<file path="src/rtl/simple_st0_mem_ctrl_if.sv">
//==============================================================================
// Module      : simple_st0_mem_ctrl_if
// Description : Interface for the st0 memory controller. It carries the load
//               stream, the job controls, the tap/bias/data memory ports and
//               the beat stream to the compute datapath. The master modport
//               is the controller side and the slave modport is the side that
//               holds the memories and the datapath.
// Revision    : 1.0 - initial release
//==============================================================================
`default_nettype none

interface simple_st0_mem_ctrl_if #(
    parameter int TAP_W   = 192,
    parameter int DATA_W  = 32,
    parameter int TAP_AW  = 5,
    parameter int BIAS_AW = 4,
    parameter int DATA_AW = 6
);
    // Load stream
    logic                ld_valid;
    logic                ld_ready;
    logic [1:0]          ld_sel;
    logic [TAP_AW:0]     ld_addr;
    logic [TAP_W-1:0]    ld_data;

    // Job control
    logic                start;
    logic [BIAS_AW-1:0]  num_out;
    logic [DATA_AW-1:0]  num_step;
    logic                busy;
    logic                done;

    // Memory ports
    logic [TAP_AW-1:0]   tap_addr;
    logic                tap_wr_en;
    logic                tap_rd_en;
    logic [TAP_W-1:0]    tap_wr_data;
    logic [TAP_W-1:0]    tap_rd_data;
    logic [BIAS_AW-1:0]  bias_addr;
    logic                bias_wr_en;
    logic                bias_rd_en;
    logic [DATA_W-1:0]   bias_wr_data;
    logic [DATA_W-1:0]   bias_rd_data;
    logic [DATA_AW-1:0]  data_addr;
    logic                data_wr_en;
    logic                data_rd_en;
    logic [DATA_W-1:0]   data_wr_data;
    logic [DATA_W-1:0]   data_rd_data;

    // Beat stream towards the datapath
    logic                out_valid;
    logic                out_ready;
    logic [TAP_W-1:0]    out_tap;
    logic [DATA_W-1:0]   out_data;
    logic [DATA_W-1:0]   out_bias;
    logic                out_first;
    logic                out_last;

    modport master (
        input  ld_valid, ld_sel, ld_addr, ld_data,
        input  start, num_out, num_step,
        input  tap_rd_data, bias_rd_data, data_rd_data,
        input  out_ready,
        output ld_ready, busy, done,
        output tap_addr, tap_wr_en, tap_rd_en, tap_wr_data,
        output bias_addr, bias_wr_en, bias_rd_en, bias_wr_data,
        output data_addr, data_wr_en, data_rd_en, data_wr_data,
        output out_valid, out_tap, out_data, out_bias, out_first, out_last
    );

    modport slave (
        output ld_valid, ld_sel, ld_addr, ld_data,
        output start, num_out, num_step,
        output tap_rd_data, bias_rd_data, data_rd_data,
        output out_ready,
        input  ld_ready, busy, done,
        input  tap_addr, tap_wr_en, tap_rd_en, tap_wr_data,
        input  bias_addr, bias_wr_en, bias_rd_en, bias_wr_data,
        input  data_addr, data_wr_en, data_rd_en, data_wr_data,
        input  out_valid, out_tap, out_data, out_bias, out_first, out_last
    );
endinterface

`default_nettype wire

</file>
<file path="src/rtl/simple_st0_mem_ctrl.sv">
//==============================================================================
// Module      : simple_st0_mem_ctrl
// Description : Initiator for the st0 tap/bias/data memories. In IDLE it
//               forwards a load stream into the memories; in RUN it sequences
//               reads (bias once per output, tap+data per step) and emits
//               aligned {tap, data, bias} beats on a valid/ready stream.
//               Optional macro SIMPLE_ST0_MEM_CTRL_PERF_EN adds a saturating
//               output stall counter (stall_cnt).
// Revision    : 1.0 - initial release
//==============================================================================
`default_nettype none

module simple_st0_mem_ctrl #(
    parameter int TAP_W   = 192,
    parameter int DATA_W  = 32,
    parameter int TAP_AW  = 5,
    parameter int BIAS_AW = 4,
    parameter int DATA_AW = 6
) (
    input  wire                   clk,
    input  wire                   reset,
    simple_st0_mem_ctrl_if.master bus
`ifdef SIMPLE_ST0_MEM_CTRL_PERF_EN
    ,
    output logic [15:0]           stall_cnt
`endif
);

    localparam logic [1:0] IDLE  = 2'd0;
    localparam logic [1:0] RUN   = 2'd1;
    localparam logic [1:0] DRAIN = 2'd2;

    // One buffered beat: {tap, data, bias, first, last}
    localparam int ENTRY_W = TAP_W + 2 * DATA_W + 2;

    logic [1:0]          state;
    logic                done_q;

    logic [BIAS_AW-1:0]  num_out_q;
    logic [DATA_AW-1:0]  num_step_q;
    logic [BIAS_AW-1:0]  o_cnt;
    logic [DATA_AW-1:0]  s_cnt;
    logic [TAP_AW-1:0]   t_cnt;

    // Side information for the read issued in the previous cycle
    logic                inflight;
    logic                pend_bias;
    logic                pend_first;
    logic                pend_last;
    logic [DATA_W-1:0]   bias_hold;

    logic [ENTRY_W-1:0]  fifo_mem [2];
    logic                wr_ptr;
    logic                rd_ptr;
    logic [1:0]          fifo_count;

    logic                load;
    logic                start_take;
    logic                pop;
    logic                push;
    logic [1:0]          occupancy;
    logic                issue;
    logic                last_issue;
    logic                drain_exit;
    logic [DATA_W-1:0]   cap_bias;
    logic [ENTRY_W-1:0]  cap_entry;
    logic [ENTRY_W-1:0]  head;

    // Control decode; a slot freed by a pop this cycle is reusable at once,
    // which is what sustains one beat per cycle with a 2-entry buffer.
    always_comb begin
        load       = (state == IDLE) && bus.ld_valid;
        start_take = (state == IDLE) && bus.start;
        pop        = (fifo_count != 2'd0) && bus.out_ready;
        push       = inflight;
        occupancy  = fifo_count + {1'b0, inflight} - {1'b0, pop};
        issue      = (state == RUN) && (occupancy < 2'd2);
        last_issue = issue && (o_cnt == num_out_q) && (s_cnt == num_step_q);
        drain_exit = !inflight && ((fifo_count == 2'd0) || ((fifo_count == 2'd1) && pop));
        cap_bias   = pend_bias ? bus.bias_rd_data : bias_hold;
        cap_entry  = {bus.tap_rd_data, bus.data_rd_data, cap_bias, pend_first, pend_last};
        head       = fifo_mem[rd_ptr];
    end

    // Memory port drive: load writes in IDLE, sequenced reads in RUN
    always_comb begin
        bus.ld_ready     = (state == IDLE);
        bus.tap_wr_en    = load && (bus.ld_sel == 2'd0);
        bus.bias_wr_en   = load && (bus.ld_sel == 2'd1);
        bus.data_wr_en   = load && (bus.ld_sel == 2'd2);
        bus.tap_rd_en    = issue;
        bus.data_rd_en   = issue;
        bus.bias_rd_en   = issue && (s_cnt == '0);
        bus.tap_wr_data  = load ? bus.ld_data : '0;
        bus.bias_wr_data = load ? bus.ld_data[DATA_W-1:0] : '0;
        bus.data_wr_data = load ? bus.ld_data[DATA_W-1:0] : '0;
        bus.tap_addr     = '0;
        bus.bias_addr    = '0;
        bus.data_addr    = '0;
        if (issue) begin
            bus.tap_addr  = t_cnt;
            bus.data_addr = s_cnt;
            if (s_cnt == '0) begin
                bus.bias_addr = o_cnt;
            end
        end else if (load) begin
            bus.tap_addr  = bus.ld_addr[TAP_AW-1:0];
            bus.bias_addr = bus.ld_addr[BIAS_AW-1:0];
            bus.data_addr = bus.ld_addr[DATA_AW-1:0];
        end
    end

    // Beat stream and status outputs come straight from the buffer head
    always_comb begin
        bus.out_valid = (fifo_count != 2'd0);
        {bus.out_tap, bus.out_data, bus.out_bias, bus.out_first, bus.out_last} = head;
        bus.busy      = (state != IDLE);
        bus.done      = done_q;
    end

    // Job state machine; done pulses in the first IDLE cycle after a job
    always_ff @(posedge clk or posedge reset) begin
        if (reset) begin
            state  <= IDLE;
            done_q <= 1'b0;
        end else begin
            done_q <= 1'b0;
            case (state)
                IDLE: begin
                    if (bus.start) begin
                        state <= RUN;
                    end
                end
                RUN: begin
                    if (last_issue) begin
                        state <= DRAIN;
                    end
                end
                DRAIN: begin
                    if (drain_exit) begin
                        state  <= IDLE;
                        done_q <= 1'b1;
                    end
                end
                default: state <= IDLE;
            endcase
        end
    end

    // Job geometry latch and output/step/tap counters
    always_ff @(posedge clk or posedge reset) begin
        if (reset) begin
            num_out_q  <= '0;
            num_step_q <= '0;
            o_cnt      <= '0;
            s_cnt      <= '0;
            t_cnt      <= '0;
        end else if (start_take) begin
            num_out_q  <= bus.num_out;
            num_step_q <= bus.num_step;
            o_cnt      <= '0;
            s_cnt      <= '0;
            t_cnt      <= '0;
        end else if (issue) begin
            t_cnt <= t_cnt + 1'b1;
            if (s_cnt == num_step_q) begin
                s_cnt <= '0;
                o_cnt <= o_cnt + 1'b1;
            end else begin
                s_cnt <= s_cnt + 1'b1;
            end
        end
    end

    // Track the outstanding read and the bias for the current output
    always_ff @(posedge clk or posedge reset) begin
        if (reset) begin
            inflight   <= 1'b0;
            pend_bias  <= 1'b0;
            pend_first <= 1'b0;
            pend_last  <= 1'b0;
            bias_hold  <= '0;
        end else begin
            inflight   <= issue;
            pend_bias  <= issue && (s_cnt == '0);
            pend_first <= (s_cnt == '0);
            pend_last  <= (s_cnt == num_step_q);
            if (inflight && pend_bias) begin
                bias_hold <= bus.bias_rd_data;
            end
        end
    end

    // Two-entry return buffer, written one cycle after each issue
    always_ff @(posedge clk or posedge reset) begin
        if (reset) begin
            fifo_mem[0] <= '0;
            fifo_mem[1] <= '0;
            wr_ptr      <= 1'b0;
            rd_ptr      <= 1'b0;
            fifo_count  <= 2'd0;
        end else begin
            if (push) begin
                fifo_mem[wr_ptr] <= cap_entry;
                wr_ptr           <= ~wr_ptr;
            end
            if (pop) begin
                rd_ptr <= ~rd_ptr;
            end
            fifo_count <= fifo_count + {1'b0, push} - {1'b0, pop};
        end
    end

`ifdef SIMPLE_ST0_MEM_CTRL_PERF_EN
    // Count cycles where a beat waits on the datapath during a job
    always_ff @(posedge clk or posedge reset) begin
        if (reset) begin
            stall_cnt <= 16'd0;
        end else if (start_take) begin
            stall_cnt <= 16'd0;
        end else if ((state != IDLE) && (fifo_count != 2'd0) && !bus.out_ready
                     && (stall_cnt != 16'hFFFF)) begin
            stall_cnt <= stall_cnt + 16'd1;
        end
    end
`endif

endmodule

`default_nettype wire

</file>
<file path="src/flat_wrapper.sv">
// flat-port wrapper written by rule: the top's interface ports become plain ports
module simple_st0_mem_ctrl_flat 
#(
    parameter int TAP_W   = 192,
    parameter int DATA_W  = 32,
    parameter int TAP_AW  = 5,
    parameter int BIAS_AW = 4,
    parameter int DATA_AW = 6
)
  (clk, reset, bus_ld_valid, bus_ld_sel, bus_ld_addr, bus_ld_data, bus_start, bus_num_out, bus_num_step, bus_tap_rd_data, bus_bias_rd_data, bus_data_rd_data, bus_out_ready, bus_ld_ready, bus_busy, bus_done, bus_tap_addr, bus_tap_wr_en, bus_tap_rd_en, bus_tap_wr_data, bus_bias_addr, bus_bias_wr_en, bus_bias_rd_en, bus_bias_wr_data, bus_data_addr, bus_data_wr_en, bus_data_rd_en, bus_data_wr_data, bus_out_valid, bus_out_tap, bus_out_data, bus_out_bias, bus_out_first, bus_out_last);
  simple_st0_mem_ctrl_if #(.TAP_W(TAP_W), .DATA_W(DATA_W), .TAP_AW(TAP_AW), .BIAS_AW(BIAS_AW), .DATA_AW(DATA_AW)) bus_i ();
  input  wire clk;
  input  wire reset;
  input wire logic [$bits(bus_i.ld_valid)-1:0] bus_ld_valid;
  input wire logic [$bits(bus_i.ld_sel)-1:0] bus_ld_sel;
  input wire logic [$bits(bus_i.ld_addr)-1:0] bus_ld_addr;
  input wire logic [$bits(bus_i.ld_data)-1:0] bus_ld_data;
  input wire logic [$bits(bus_i.start)-1:0] bus_start;
  input wire logic [$bits(bus_i.num_out)-1:0] bus_num_out;
  input wire logic [$bits(bus_i.num_step)-1:0] bus_num_step;
  input wire logic [$bits(bus_i.tap_rd_data)-1:0] bus_tap_rd_data;
  input wire logic [$bits(bus_i.bias_rd_data)-1:0] bus_bias_rd_data;
  input wire logic [$bits(bus_i.data_rd_data)-1:0] bus_data_rd_data;
  input wire logic [$bits(bus_i.out_ready)-1:0] bus_out_ready;
  output wire logic [$bits(bus_i.ld_ready)-1:0] bus_ld_ready;
  output wire logic [$bits(bus_i.busy)-1:0] bus_busy;
  output wire logic [$bits(bus_i.done)-1:0] bus_done;
  output wire logic [$bits(bus_i.tap_addr)-1:0] bus_tap_addr;
  output wire logic [$bits(bus_i.tap_wr_en)-1:0] bus_tap_wr_en;
  output wire logic [$bits(bus_i.tap_rd_en)-1:0] bus_tap_rd_en;
  output wire logic [$bits(bus_i.tap_wr_data)-1:0] bus_tap_wr_data;
  output wire logic [$bits(bus_i.bias_addr)-1:0] bus_bias_addr;
  output wire logic [$bits(bus_i.bias_wr_en)-1:0] bus_bias_wr_en;
  output wire logic [$bits(bus_i.bias_rd_en)-1:0] bus_bias_rd_en;
  output wire logic [$bits(bus_i.bias_wr_data)-1:0] bus_bias_wr_data;
  output wire logic [$bits(bus_i.data_addr)-1:0] bus_data_addr;
  output wire logic [$bits(bus_i.data_wr_en)-1:0] bus_data_wr_en;
  output wire logic [$bits(bus_i.data_rd_en)-1:0] bus_data_rd_en;
  output wire logic [$bits(bus_i.data_wr_data)-1:0] bus_data_wr_data;
  output wire logic [$bits(bus_i.out_valid)-1:0] bus_out_valid;
  output wire logic [$bits(bus_i.out_tap)-1:0] bus_out_tap;
  output wire logic [$bits(bus_i.out_data)-1:0] bus_out_data;
  output wire logic [$bits(bus_i.out_bias)-1:0] bus_out_bias;
  output wire logic [$bits(bus_i.out_first)-1:0] bus_out_first;
  output wire logic [$bits(bus_i.out_last)-1:0] bus_out_last;
  assign bus_i.ld_valid = bus_ld_valid;
  assign bus_i.ld_sel = bus_ld_sel;
  assign bus_i.ld_addr = bus_ld_addr;
  assign bus_i.ld_data = bus_ld_data;
  assign bus_i.start = bus_start;
  assign bus_i.num_out = bus_num_out;
  assign bus_i.num_step = bus_num_step;
  assign bus_i.tap_rd_data = bus_tap_rd_data;
  assign bus_i.bias_rd_data = bus_bias_rd_data;
  assign bus_i.data_rd_data = bus_data_rd_data;
  assign bus_i.out_ready = bus_out_ready;
  assign bus_ld_ready = bus_i.ld_ready;
  assign bus_busy = bus_i.busy;
  assign bus_done = bus_i.done;
  assign bus_tap_addr = bus_i.tap_addr;
  assign bus_tap_wr_en = bus_i.tap_wr_en;
  assign bus_tap_rd_en = bus_i.tap_rd_en;
  assign bus_tap_wr_data = bus_i.tap_wr_data;
  assign bus_bias_addr = bus_i.bias_addr;
  assign bus_bias_wr_en = bus_i.bias_wr_en;
  assign bus_bias_rd_en = bus_i.bias_rd_en;
  assign bus_bias_wr_data = bus_i.bias_wr_data;
  assign bus_data_addr = bus_i.data_addr;
  assign bus_data_wr_en = bus_i.data_wr_en;
  assign bus_data_rd_en = bus_i.data_rd_en;
  assign bus_data_wr_data = bus_i.data_wr_data;
  assign bus_out_valid = bus_i.out_valid;
  assign bus_out_tap = bus_i.out_tap;
  assign bus_out_data = bus_i.out_data;
  assign bus_out_bias = bus_i.out_bias;
  assign bus_out_first = bus_i.out_first;
  assign bus_out_last = bus_i.out_last;
  simple_st0_mem_ctrl #(.TAP_W(TAP_W), .DATA_W(DATA_W), .TAP_AW(TAP_AW), .BIAS_AW(BIAS_AW), .DATA_AW(DATA_AW)) u_core (.clk(clk), .reset(reset), .bus(bus_i));
endmodule
</file>
<file path="config.mk">
export PLATFORM = asap7
export DESIGN_NAME = simple_st0_mem_ctrl_flat
export DESIGN_NICKNAME = d
export VERILOG_FILES = /design/src/rtl/simple_st0_mem_ctrl_if.sv /design/src/rtl/simple_st0_mem_ctrl.sv /design/src/flat_wrapper.sv
export SDC_FILE = /design/constraint.sdc
export NUM_CORES = 1
export LEC_CHECK = 0
export ABC_AREA = 1
export BUFFER_PORTS_ARGS = -buffer_cell BUFx2_ASAP7_75t_R
export CAP_MARGIN = 20
export CORE_ASPECT_RATIO = 1.2
export CORE_MARGIN = 2
export CORE_UTILIZATION = 40
export CORNER = BC
export DETAILED_ROUTE_END_ITERATION = 8
export HOLD_SLACK_MARGIN = 15.0
export PLACE_DENSITY = 0.69
export SYNTH_ARGS = -nofsm -noshare
export SYNTH_HDL_FRONTEND = slang
export SYNTH_SLANG_ARGS = --single-unit
</file>
<file path="constraint.sdc">
# times in ps, capacitances in fF
create_clock -name clk -period 1328 [get_ports clk]
set_input_delay 265.6 -clock clk [delete_from_list [all_inputs] [get_ports clk]]
set_output_delay 265.6 -clock clk [all_outputs]
set_load 10 [all_outputs]
</file>
## After elaboration in Yosys (flattened, before gate mapping)

Index checks and enable logic that the tools add are counted.

| word-level totals | value |
|---|---|
| register bits | 584 |
| output and inout port bits | 539 |
| word-level logic and storage cells | 96 |

| operators by class | value |
|---|---|
| add/subtract/negate cells | 5 |
| $lt $le $gt $ge | 4 |
| equality and inequality tests | 10 |
| muxes and demuxes | 30 |
| bitwise operators | 4 |
| reductions and logical operators | 26 |

Operators by type and width:

| operator | number |
|---|---|
| $mux W258 | 4 |
| $bwmux W516 | 1 |
| $demux W258 S1 | 1 |
| $mux W192 | 1 |
| $mux W32 | 2 |
| $mux W6 | 5 |
| $mux W4 | 6 |
| $mux W5 | 4 |
| $logic_and A1 B1 Y1 | 14 |
| $reduce_bool A2 Y1 | 4 |
| $add A6 B1 Y6 const B | 1 |
| $eq A2 B1 Y1 const B | 3 |
| $eq A6 B6 Y1 | 1 |
| $logic_not A2 Y1 | 3 |
| $logic_not A6 Y1 | 1 |
| $mux W2 | 3 |
| $pmux W2 S3 | 1 |
| $add A5 B1 Y5 const B | 1 |
| $add A4 B1 Y4 const B | 1 |
| $eq A2 B2 Y1 const B | 2 |
| $eq A4 B4 Y1 | 1 |
| $ge A2 B2 Y1 const B | 2 |
| $ne A2 B1 Y1 const B | 2 |
| $not A1 Y2 | 2 |
| 11 further kinds | 13 |

## Logic depth before layout (Yosys ltp)

Gate-level depths: netlist of the first run.

| logic depth | value |
|---|---|
| depth after elaboration | 9 |
| mapped depth | 10 |
| mapped depth without buffers | 8 |

## Least setup slack after synthesis of the first run

OpenSTA, ideal clock, no wires.

| timing | value |
|---|---|
| kind | input-to-output |
| start point | in bus_out_ready |
| end point | out bus_bias_addr[0] |
| arrival | 427.3 ps |
| data required time | 1062.4 ps |
| path slack | 635.1 ps |
| stages | 7 |
| path buffers | 0 |
| cells stage by stage | INVx1 AOI21x1 AOI21x1 NOR3x1 OAI21x1 NOR2x2 AO21x1 |

| on the way | value |
|---|---|
| cells in the longest elaborated chain, start to end | 5 |

Ends and longest elaborated chain:

| item | line | source |
|---|---|---|
| from (decl) | flat_wrapper.sv:24 | `input wire logic [$bits(bus_i.out_ready)-1:0] bus_out_ready;` |
| $logic_and A1 B1 Y1 | simple_st0_mem_ctrl.sv:74 | `pop = (fifo_count != 2'd0) && bus.out_ready;` |
| $sub A2 B1 Y2 | simple_st0_mem_ctrl.sv:76 | `occupancy = fifo_count + {1'b0, inflight} - {1'b0, pop};` |
| $lt A2 B2 Y1 | simple_st0_mem_ctrl.sv:77 | `issue = (state == RUN) && (occupancy < 2'd2);` |
| $logic_and A1 B1 Y1 | simple_st0_mem_ctrl.sv:77 |  |
| $mux W4 | simple_st0_mem_ctrl.sv:100 | `if (issue) begin` |
| to (decl) | flat_wrapper.sv:32 | `output wire logic [$bits(bus_i.bias_addr)-1:0] bus_bias_addr;` |

Every way passes these cells.

## Worst setup path in the final report of the first run

| timing | value |
|---|---|
| start point | in bus_ld_valid |
| end point | out bus_tap_wr_data[64] |

| on the way | value |
|---|---|
| cells in the longest elaborated chain, start to end | 2 |

Ends and longest elaborated chain:

| item | line | source |
|---|---|---|
| from (decl) | flat_wrapper.sv:14 | `input wire logic [$bits(bus_i.ld_valid)-1:0] bus_ld_valid;` |
| $logic_and A1 B1 Y1 | simple_st0_mem_ctrl.sv:72 | `load = (state == IDLE) && bus.ld_valid;` |
| $mux W192 | simple_st0_mem_ctrl.sv:94 | `bus.tap_wr_data = load ? bus.ld_data : '0;` |
| to (decl) | flat_wrapper.sv:31 | `output wire logic [$bits(bus_i.tap_wr_data)-1:0] bus_tap_wr_data;` |

Every way passes these cells.

==> results of run 1 <==
==> sequential cells by signal, summed over array words and instances, names as in the netlist, 2 cells and up <==
| register | count |
|---|---|
| u_core.bias_hold | 32 |
| u_core.fifo_count | 2 |
| u_core.fifo_mem | 516 |
| u_core.num_out_q | 4 |
| u_core.num_step_q | 6 |
| u_core.o_cnt | 4 |
| u_core.s_cnt | 6 |
| u_core.state | 2 |
| u_core.t_cnt | 5 |
==> cell type report <==
type,count,area (um2)
Fill cell,5963,551
Sequential cell,584,221
Multi-Input combinational cell,2034,183
Timing Repair Buffer,1044,78.4
Tie cell,584,25.5
Inverter,291,12.9
Clock buffer,38,10.5
Tap cell,336,9.80
Clock inverter,16,2.20
==> layer usage <==
metal | GRT usage | part of all wire | vias to the layer above
M5 | 0.0604 | 0.080 | 10
M3 | 0.258 | 0.46 | 2887
M2 | 0.250 | 0.30 | 19500
M6 | 0 | 0 | 8
M7 | 0.00173 | 0.0021 | -
M4 | 0.0843 | 0.16 | 566
M1 | - | - | 12600
==> per-stage QoR <==
| stage | setup slack, ps | cells |
|---|---|---|
| after detailed placement | 557 | 4869 |
| after global routing | 558 | 4927 |
| after CTS | 557 | 4923 |
| final | 523 | 4927 |
| after global placement | 557 | 4869 |
| after floorplan | 501 | 3823 |
==> synth_stat cells (all sizes together) <==
master,count
AND2,10
AND3,432
AND5,1
AO21,831
AO22,3
AO31,1
AOI21,43
BUF,330
DFFASRHQN,584
INV,291
NAND2,29
NAND3,3
NOR2,611
NOR3,2
OA21,35
OA211,1
OAI21,12
OR2,1
OR5,1
TIEHI,1
XNOR2,10
XOR2,8
==> power groups by stage <==
stage | clock network, mW | logic [mW] | registers [mW]
2_1_floorplan | 0 | 2.33 | 1.29
3_3_place_gp | 0 | 2.79 | 1.30
3_5_place_dp | 0 | 2.79 | 1.30
4_1_cts | 0.481 | 2.80 | 1.29
5_1_grt | 0.498 | 2.91 | 1.30
6_report | 0.477 | 2.82 | 1.29
==> cells by family after synthesis <==
| family | share of synthesized area |
|---|---|
| flops | 0.502 |
| buf+inv | 0.0842 |
| compound gates | 0.189 |
| other cells | 0.0000992 |
| xor+xnor | 0.00655 |
| simple gates | 0.218 |
==> worst min path at each step <==
stage                         from                  to  slack [ps]  cells after the start
2_1_floorplan      u_core.s_cnt[2]     u_core.s_cnt[2]          40                      1
3_3_place_gp       u_core.s_cnt[2]     u_core.s_cnt[2]          42                      1
3_5_place_dp       u_core.s_cnt[2]     u_core.s_cnt[2]          42                      1
4_1_cts        u_core.bias_hold[3]  u_core.fifo_mem[5]          42                      2
5_1_grt            u_core.t_cnt[4]     u_core.t_cnt[4]          44                      1
6_report           u_core.s_cnt[2]     u_core.s_cnt[2]          43                      1
==> reports/summary.txt, run 1 <==
Reg2Reg Depth -> 6
Port Buffers -> 1,009
gr ovfl total -> 0
die area -> 0.00139 mm2
Vias -> 35.5k
Critical Path Stages -> 5
critical path data arrival time -> 540 ps
Synth cell types -> 28
core area -> 0.00109 mm2
max incr delay on CP -> 38 ps
leading cell type in the layout, fill and taps excluded -> BUFx2
DRC viols -> 0
max-slew violation count -> 48
hold crit path type -> reg -> reg
Area Growth Syn to Fin -> 23.2%
Power Internal -> 2.29 mW
Vert. Die Dim -> 40.4 um
combined buffer and inverter count along the critical path -> 4
synthesized area -> 441 um2
Syn. warnings -> 1
# diodes -> 0
crit-path leading delay family -> buffers and inverters
final setup violation count -> 0
1st-pass router iterations -> 4
initial core utilization -> 0.403
unrepaired setup endpoints after global routing -> false
crit path capture -> bus_tap_wr_data[64]
Clock Power Share -> 0.104
violated checks -> slew limit
period utilization -> 0.606
Synth top area share -> 0.502
H-tree levels -> 1
wl on M2 -> 4790 um
vias in the first global route -> 30.9k
FP Rows -> 134
switching power share of the total -> 0.501
cts bufs inserted -> 29
Vias/cell -> 7.21
clk slew on worst S/H paths -> 16 ps
setup TNS -> 0 ps
worst-path maximum fanout -> 99
clock sinks -> 584
Core Util, Final -> 0.497
Total GRT Usage -> 0.132
largest net degree at the start of global routing -> 140
post-synth top area cell -> DFFASRHQNx1
Post-Route WL -> 16,000 um
Startpoint Class -> input port
Logic pwr share -> 0.615
CTS tree -> built
syn_area_per_cell -> 0.136 um2
CP Cell Sequence -> BUFx3 -> BUFx16f -> BUFx6f -> AND3x1 -> BUFx2
Tightest Pin Transition -> 339 ps
status -> complete, but fails checks
Die X-Extent -> 34.3 um
placed cell area -> 529 um2
crit end category -> output pin
ratio of cells with drive above 1 in the final layout -> 0.256
Flop pwr share -> 0.281
CP startpoint -> bus_ld_valid
Worst EP required -> 1062 ps
Leakage -> 251 nW
wire length on M3 -> 7320 um
Max-slew headroom -> -0.0593
Final Hold Fails -> 0
CTS resizes -> 0
worst skew pair latency -> 85 ps
hold slack -> 43.0 ps
Setup CP Type -> in -> out
Synth Instances -> 3,240
Setup Skew -> 14.5 ps
global-route wire length before repair -> 22,000 um
reg2reg setup slack -> 861 ps
io pins -> 1,010
total power -> 4.58 mW
# hold bufs at CTS -> 0
average wire per standard cell -> 3.25 um
hpwl dp -> 12,500 um
final RePlAce weighted congestion -> 0.822
max_cap viols -> 0
Max VDD drop -> 2700 uV
Yosys reg bits -> 584
Root Driver -> BUFx8
Routed Antenna Nets -> 0
top post-synthesis cells by area -> DFFASRHQNx1 50%, AO21x1 16%, NOR2x1 12%
M4 WL post-DR -> 2610 um
Post CTS Setup Buffer Count -> 0
design area -> 543 um2
1st-iter DRT viols -> 1,086
clk buf depth -> 3
FMAX -> 1240 MHz
Critical R2R Capture -> u_core.fifo_mem[112]
post-synthesis sequential area ratio -> 0.502
Nets -> 5,039
post-layout min period -> 805 ps
most frequent cells in the layout -> 1,010 x BUFx2, 831 x AO21x1, 608 x NOR2x1
critical path's slowest cell -> AND3x1
total net switching power -> 2.29 mW
FF-to-FF Start -> u_core.inflight
Pwr Density -> 8430 mW/mm2
No activity file was read; power rests on OpenSTA's default activity.
==> inputs of run 2 (changes only) <==
Clock period 1328 ps to 700 ps, I/O delays scaled along.
==> run 2 against run 1 <==
The flow still finishes with violations (slew limit). First-iteration DRC count is 8.8% lower. Setup slack worse by 350 ps. Worst hold slack better by 0.36 ps. Sequential power is 90% higher. Sequential cell count stayed put. Non-clock buffer count is 16 higher. Routed wire length is 0.85% higher. Largest cell class unchanged. Largest power group unchanged.
==> reports/summary.txt, run 2 (synthesis gave the netlist of run 1 again) <==
Setup Skew -> 12.1 ps (-2.34 ps)
CP startpoint -> u_core.state[0]
critical path data arrival time -> 391 ps (-148 ps)
Vias -> 36.1k (+1.6%)
top flop regs -> u_core.fifo_mem x516, u_core.bias_hold x32
FMAX -> 1880 MHz
core area -> 0.00109 mm2 (unchanged)
average wire per standard cell -> 3.27 um (+0.48%)
Post-Route WL -> 16,200 um (+0.85%)
M4 WL post-DR -> 2730 um (+4.6%)
CTS tree -> built
most frequent cells in the layout -> 1,010 x BUFx2, 831 x AO21x1, 608 x NOR2x1
DRC viols -> 0 (unchanged)
unrepaired setup endpoints after global routing -> false
leading cell type in the layout, fill and taps excluded -> BUFx2
wire length on M3 -> 7380 um (+0.85%)
hold crit path type -> reg -> reg
die area -> 0.00139 mm2 (unchanged)
Area Growth Syn to Fin -> 23.5%
post-layout min period -> 531 ps
largest net degree at the start of global routing -> 149 (+6.4%)
Leakage -> 252 nW (+0.64%)
clk slew on worst S/H paths -> 16 ps (about the same)
Final Hold Fails -> 0 (unchanged)
Vert. Die Dim -> 40.4 um (unchanged)
WHS Path Cells -> 1 (unchanged)
H-tree levels -> 1 (unchanged)
1st-pass router iterations -> 4 (unchanged)
worst-path maximum fanout -> 78 (-21%)
crit end category -> output pin
initial core utilization -> 0.403 (unchanged)
CTS resizes -> 0 (unchanged)
final RePlAce weighted congestion -> 0.933 (+13%)
# diodes -> 0 (unchanged)
clock sinks -> 584 (unchanged)
cts bufs inserted -> 30 (+3.4%)
Max-slew headroom -> -0.157 (-0.0972)
number of flip-flops under the largest register name -> 516 (unchanged)
global-route wire length before repair -> 22,200 um (+0.93%)
FF-to-FF Start -> u_core.wr_ptr
Max VDD drop -> 4980 uV (+84%)
hpwl dp -> 12,700 um (+1.7%)
final setup violation count -> 0 (unchanged)
Vias/cell -> 7.30 (+1.2%)
max-slew violation count -> 50 (+4.2%)
Post CTS Setup Buffer Count -> 0 (unchanged)
Die X-Extent -> 34.3 um (unchanged)
ratio of cells with drive above 1 in the final layout -> 0.259 (+0.00290)
status -> complete, but fails checks
Pwr Density -> 15,900 mW/mm2 (+89%)
FP Rows -> 134 (unchanged)
vias in the first global route -> 31.1k (+0.68%)
Total GRT Usage -> 0.133 (+0.000967)
Nets -> 5,056 (+0.34%)
Hold Path Origin -> u_core.s_cnt[2]
wl on M2 -> 4650 um (-2.9%)
io pins -> 1,010 (unchanged)
max_cap viols -> 0 (unchanged)
hold slack -> 43.4 ps (+0.356 ps)
Reg with most FFs -> u_core.fifo_mem
# hold bufs at CTS -> 0 (unchanged)
Port Buffers -> 1,009 (unchanged)
Routed Antenna Nets -> 0 (unchanged)
Tightest Pin Transition -> 370 ps (+31.1 ps)
1st-iter DRT viols -> 990 (-8.8%)
violated checks -> slew limit
Setup CP Type -> reg -> out
Startpoint Class -> flop
worst skew pair latency -> 85 ps (about the same)
clk buf depth -> 3 (unchanged)
setup TNS -> 0 ps (unchanged)
gr ovfl total -> 0 (unchanged)
period utilization -> 0.759
Root Driver -> BUFx8
Worst EP required -> 560 ps (-502 ps)
Reg2Reg Depth -> 5 (-1)
run 2: cell types whose count changed in the layout (fill, tap and decap cells not counted), sizes merged:
cell,change
BUF,+17
CKINVDC,-1
INV,+2
run 2: routing by layer:
layer  GRT usage  up-vias
M2         0.250    19700
M4        0.0828      585
M5        0.0653        2
M7             0        -
M6             0        0
M3         0.261     3211
M1             -    12600
run 2: power breakdown:
part           total (mW)  leakage, nW  switching [mW]  internal, mW
Sequential           2.45         66.2           0.383          2.07
Clock               0.917         11.9           0.463         0.454
Combinational        5.30          174            3.50          1.80
run 2: metrics by stage:
step / setup slack, ps / area (um2) / std cells / power (mW) / utilization
after global routing: 167 / 545 / 4945 / 8.92 / 0.498
after floorplan: 189 / 467 / 3823 / 6.86 / -
final: 169 / 545 / 4945 / 8.67 / 0.498
after detailed placement: 217 / 532 / 4888 / 7.77 / 0.486
after global placement: 218 / 531 / 4887 / 7.74 / 0.486
after CTS: 170 / 544 / 4944 / 8.68 / 0.498
run 2: worst paths after layout:
kind | to | slack [ps]
worst max register to register | u_core.fifo_mem[42] | 197
worst min register to register | u_core.s_cnt[2] | 43
worst max-delay path | bus_tap_wr_data[4] | 169
min in group asynchronous | u_core.bias_hold[13] | 70
worst min-delay path | u_core.s_cnt[2] | 43
max in group asynchronous | u_core.fifo_mem[448] | 409
run 2: cell type report:
type                            instances  area [um2]
Sequential cell                       584         221
Clock inverter                         17        1.97
Inverter                              291        13.0
Timing Repair Buffer                 1060        79.7
Multi-Input combinational cell       2034         183
Fill cell                            5931         549
Tie cell                              584        25.5
Clock buffer                           39        10.7
Tap cell                              336        9.80
run 2: worst max-delay path, stage by stage, from the launching register on:
cell         delay (ps)
DFFASRHQNx1          58
AND2x4               40
BUFx6f               45
AND3x1               46
BUFx2                33
==> inputs of run 3 (changes only) <==
Settings changed: PLACE_DENSITY 0.69 to 0.66.
Clock period 700 ps to 520 ps, I/O delays scaled along.
==> run 3 against run 2 <==
The flow now finishes without violations. Clock skew fell by 0.93 ps. Worst hold slack lost 13 ps. Core utilization is 0.18 points higher. Via count decreased by 1.1%. Routed wire length down 1.2%. Sequential share of layout area down 0.15 points. Critical path depth unchanged. Global-route usage down 0.15 points. Final area is 0.37% higher. Critical path type unchanged. Critical endpoint is now bus_bias_wr_data[4].
==> reports/summary.txt, run 3 (synthesis gave the netlist of run 1 again) <==
Area Growth Syn to Fin -> 24.0%
setup TNS -> 0 ps (unchanged)
Setup Skew -> 11.2 ps (-0.929 ps)
period utilization -> 0.861
reg2reg setup slack -> 192 ps (-5 ps)
Vert. Die Dim -> 40.4 um (unchanged)
unrepaired setup endpoints after global routing -> false
# diodes -> 0 (unchanged)
WHS Path Cells -> 2 (+1)
Post-Route WL -> 16,000 um (-1.2%)
Final Hold Fails -> 0 (unchanged)
total power -> 11.7 mW (+35%)
FF-to-FF Start -> u_core.wr_ptr
hold crit path type -> in -> reg
clk buf depth -> 3 (unchanged)
Total GRT Usage -> 0.132 (-0.00150)
hold slack -> 30.0 ps (-13.4 ps)
largest net degree at the start of global routing -> 130 (-13%)
1st-pass router iterations -> 6 (+2)
max_cap viols -> 0 (unchanged)
clock sinks -> 584 (unchanged)
initial core utilization -> 0.403 (unchanged)
gr ovfl total -> 0 (unchanged)
Startpoint Class -> flop
status -> complete, no violations
core area -> 0.00109 mm2 (unchanged)
Die X-Extent -> 34.3 um (unchanged)
Vias -> 35.7k (-1.1%)
Routed Antenna Nets -> 0 (unchanged)
global-route wire length before repair -> 21,900 um (-1.1%)
vias in the first global route -> 31.2k (+0.23%)
Reg2Reg Depth -> 5 (unchanged)
CTS resizes -> 0 (unchanged)
1st-iter DRT viols -> 870 (-12%)
design area -> 547 um2 (+0.37%)
crit end category -> output pin
Reg with most FFs -> u_core.fifo_mem
final setup violation count -> 0 (unchanged)
CP startpoint -> u_core.state[0]
cts bufs inserted -> 30 (unchanged)
top flop regs -> u_core.fifo_mem x516, u_core.bias_hold x32
worst-path maximum fanout -> 61 (-22%)
io pins -> 1,010 (unchanged)
CTS tree -> built
Tightest Pin Transition -> 267 ps (-104 ps)
Port Buffers -> 1,009 (unchanged)
Post CTS Setup Buffer Count -> 0 (unchanged)
critical path data arrival time -> 343 ps (-48 ps)
max-slew violation count -> 0 (-100%)
Max-slew headroom -> 0.167 (+0.324)
Hold Path Origin -> bus_tap_rd_data[45]
# hold bufs at CTS -> 0 (unchanged)
number of flip-flops under the largest register name -> 516 (unchanged)
placed cell area -> 533 um2 (+0.17%)
crit path capture -> bus_bias_wr_data[4]
H-tree levels -> 1 (unchanged)
Leakage -> 254 nW (+0.58%)
FP Rows -> 134 (unchanged)
Vias/cell -> 7.21 (-1.3%)
clk slew on worst S/H paths -> 25 ps (+10 ps)
Nets -> 5,063 (+0.14%)
ratio of cells with drive above 1 in the final layout -> 0.260 (+0.00112)
average wire per standard cell -> 3.23 um (-1.3%)
Worst EP required -> 416 ps (-144 ps)
post-layout min period -> 447 ps
Setup CP Type -> reg -> out
die area -> 0.00139 mm2 (unchanged)
Critical R2R Capture -> u_core.fifo_mem[392]
final RePlAce weighted congestion -> 0.813 (-13%)
FMAX -> 2230 MHz
worst skew pair latency -> 84 ps (about the same)
Root Driver -> BUFx8
hpwl dp -> 12,400 um (-2.3%)
DRC viols -> 0 (unchanged)
Max VDD drop -> 7010 uV (+41%)
most frequent cells in the layout -> 1,012 x BUFx2, 831 x AO21x1, 608 x NOR2x1
Core Util, Final -> 0.500 (+0.00184)
Pwr Density -> 21,400 mW/mm2 (+35%)
leading cell type in the layout, fill and taps excluded -> BUFx2
==> run 3: cell types whose count changed in the layout (fill, tap and decap cells not counted), moves of 3 or more <==
| cell | before | now |
|---|---|---|
| INVx3 | 7 | 1 |
| BUFx6f | 21 | 24 |
| INVx4 | 7 | 3 |
| BUFx3 | 29 | 33 |
==> run 3: per-stage QoR <==
stage               cells  setup WS [ps]
floorplan            3823           45.2
global placement     4895            128
detailed placement   4895            128
CTS                  4951           68.2
global route         4952           66.9
finish               4952           72.5
==> run 3: how the worst min path moves through the flow <==
| stage | to | slack, ps |
|---|---|---|
| after floorplan | u_core.s_cnt[2] | 40 |
| after global placement | u_core.s_cnt[2] | 43 |
| after detailed placement | u_core.s_cnt[4] | 43 |
| after CTS | u_core.bias_hold[7] | 20 |
| after global routing | u_core.bias_hold[7] | 23 |
| final | u_core.fifo_mem[111] | 30 |
==> run 3: critical path, cell delays in order (launching register included) <==
cell,delay [ps]
DFFASRHQNx1,61
AND2x4,40
BUFx6f,42
AND3x1,33
BUFx2,31
==> run 3: routing by layer <==
metal	share of wire	wire [um]	vias up	global-route usage
M3	0.46	7430	2870	0.263
M4	0.17	2660	614	0.0914
M5	0.074	1180	24	0.0539
M7	0.0043	69	-	0.00450
M6	0.00025	4	16	0
M1	-	-	12600	-
M2	0.29	4640	19600	0.240
==> run 3: area by class of cell <==
class,count,area [um2]
fill,6046,547
inverter,291,13.0
timing repair buffer,1067,80.6
clock inverter,11,2.11
tap,336,9.80
multi-input combinational,2034,183
clock buffer,45,11.7
sequential,584,221
tie,584,25.5
==> run 3: report_power, final <==
group	switching, mW	internal (mW)
combinational	4.74	2.42
clock	0.631	0.657
sequential	0.503	2.78
total	5.87	5.86
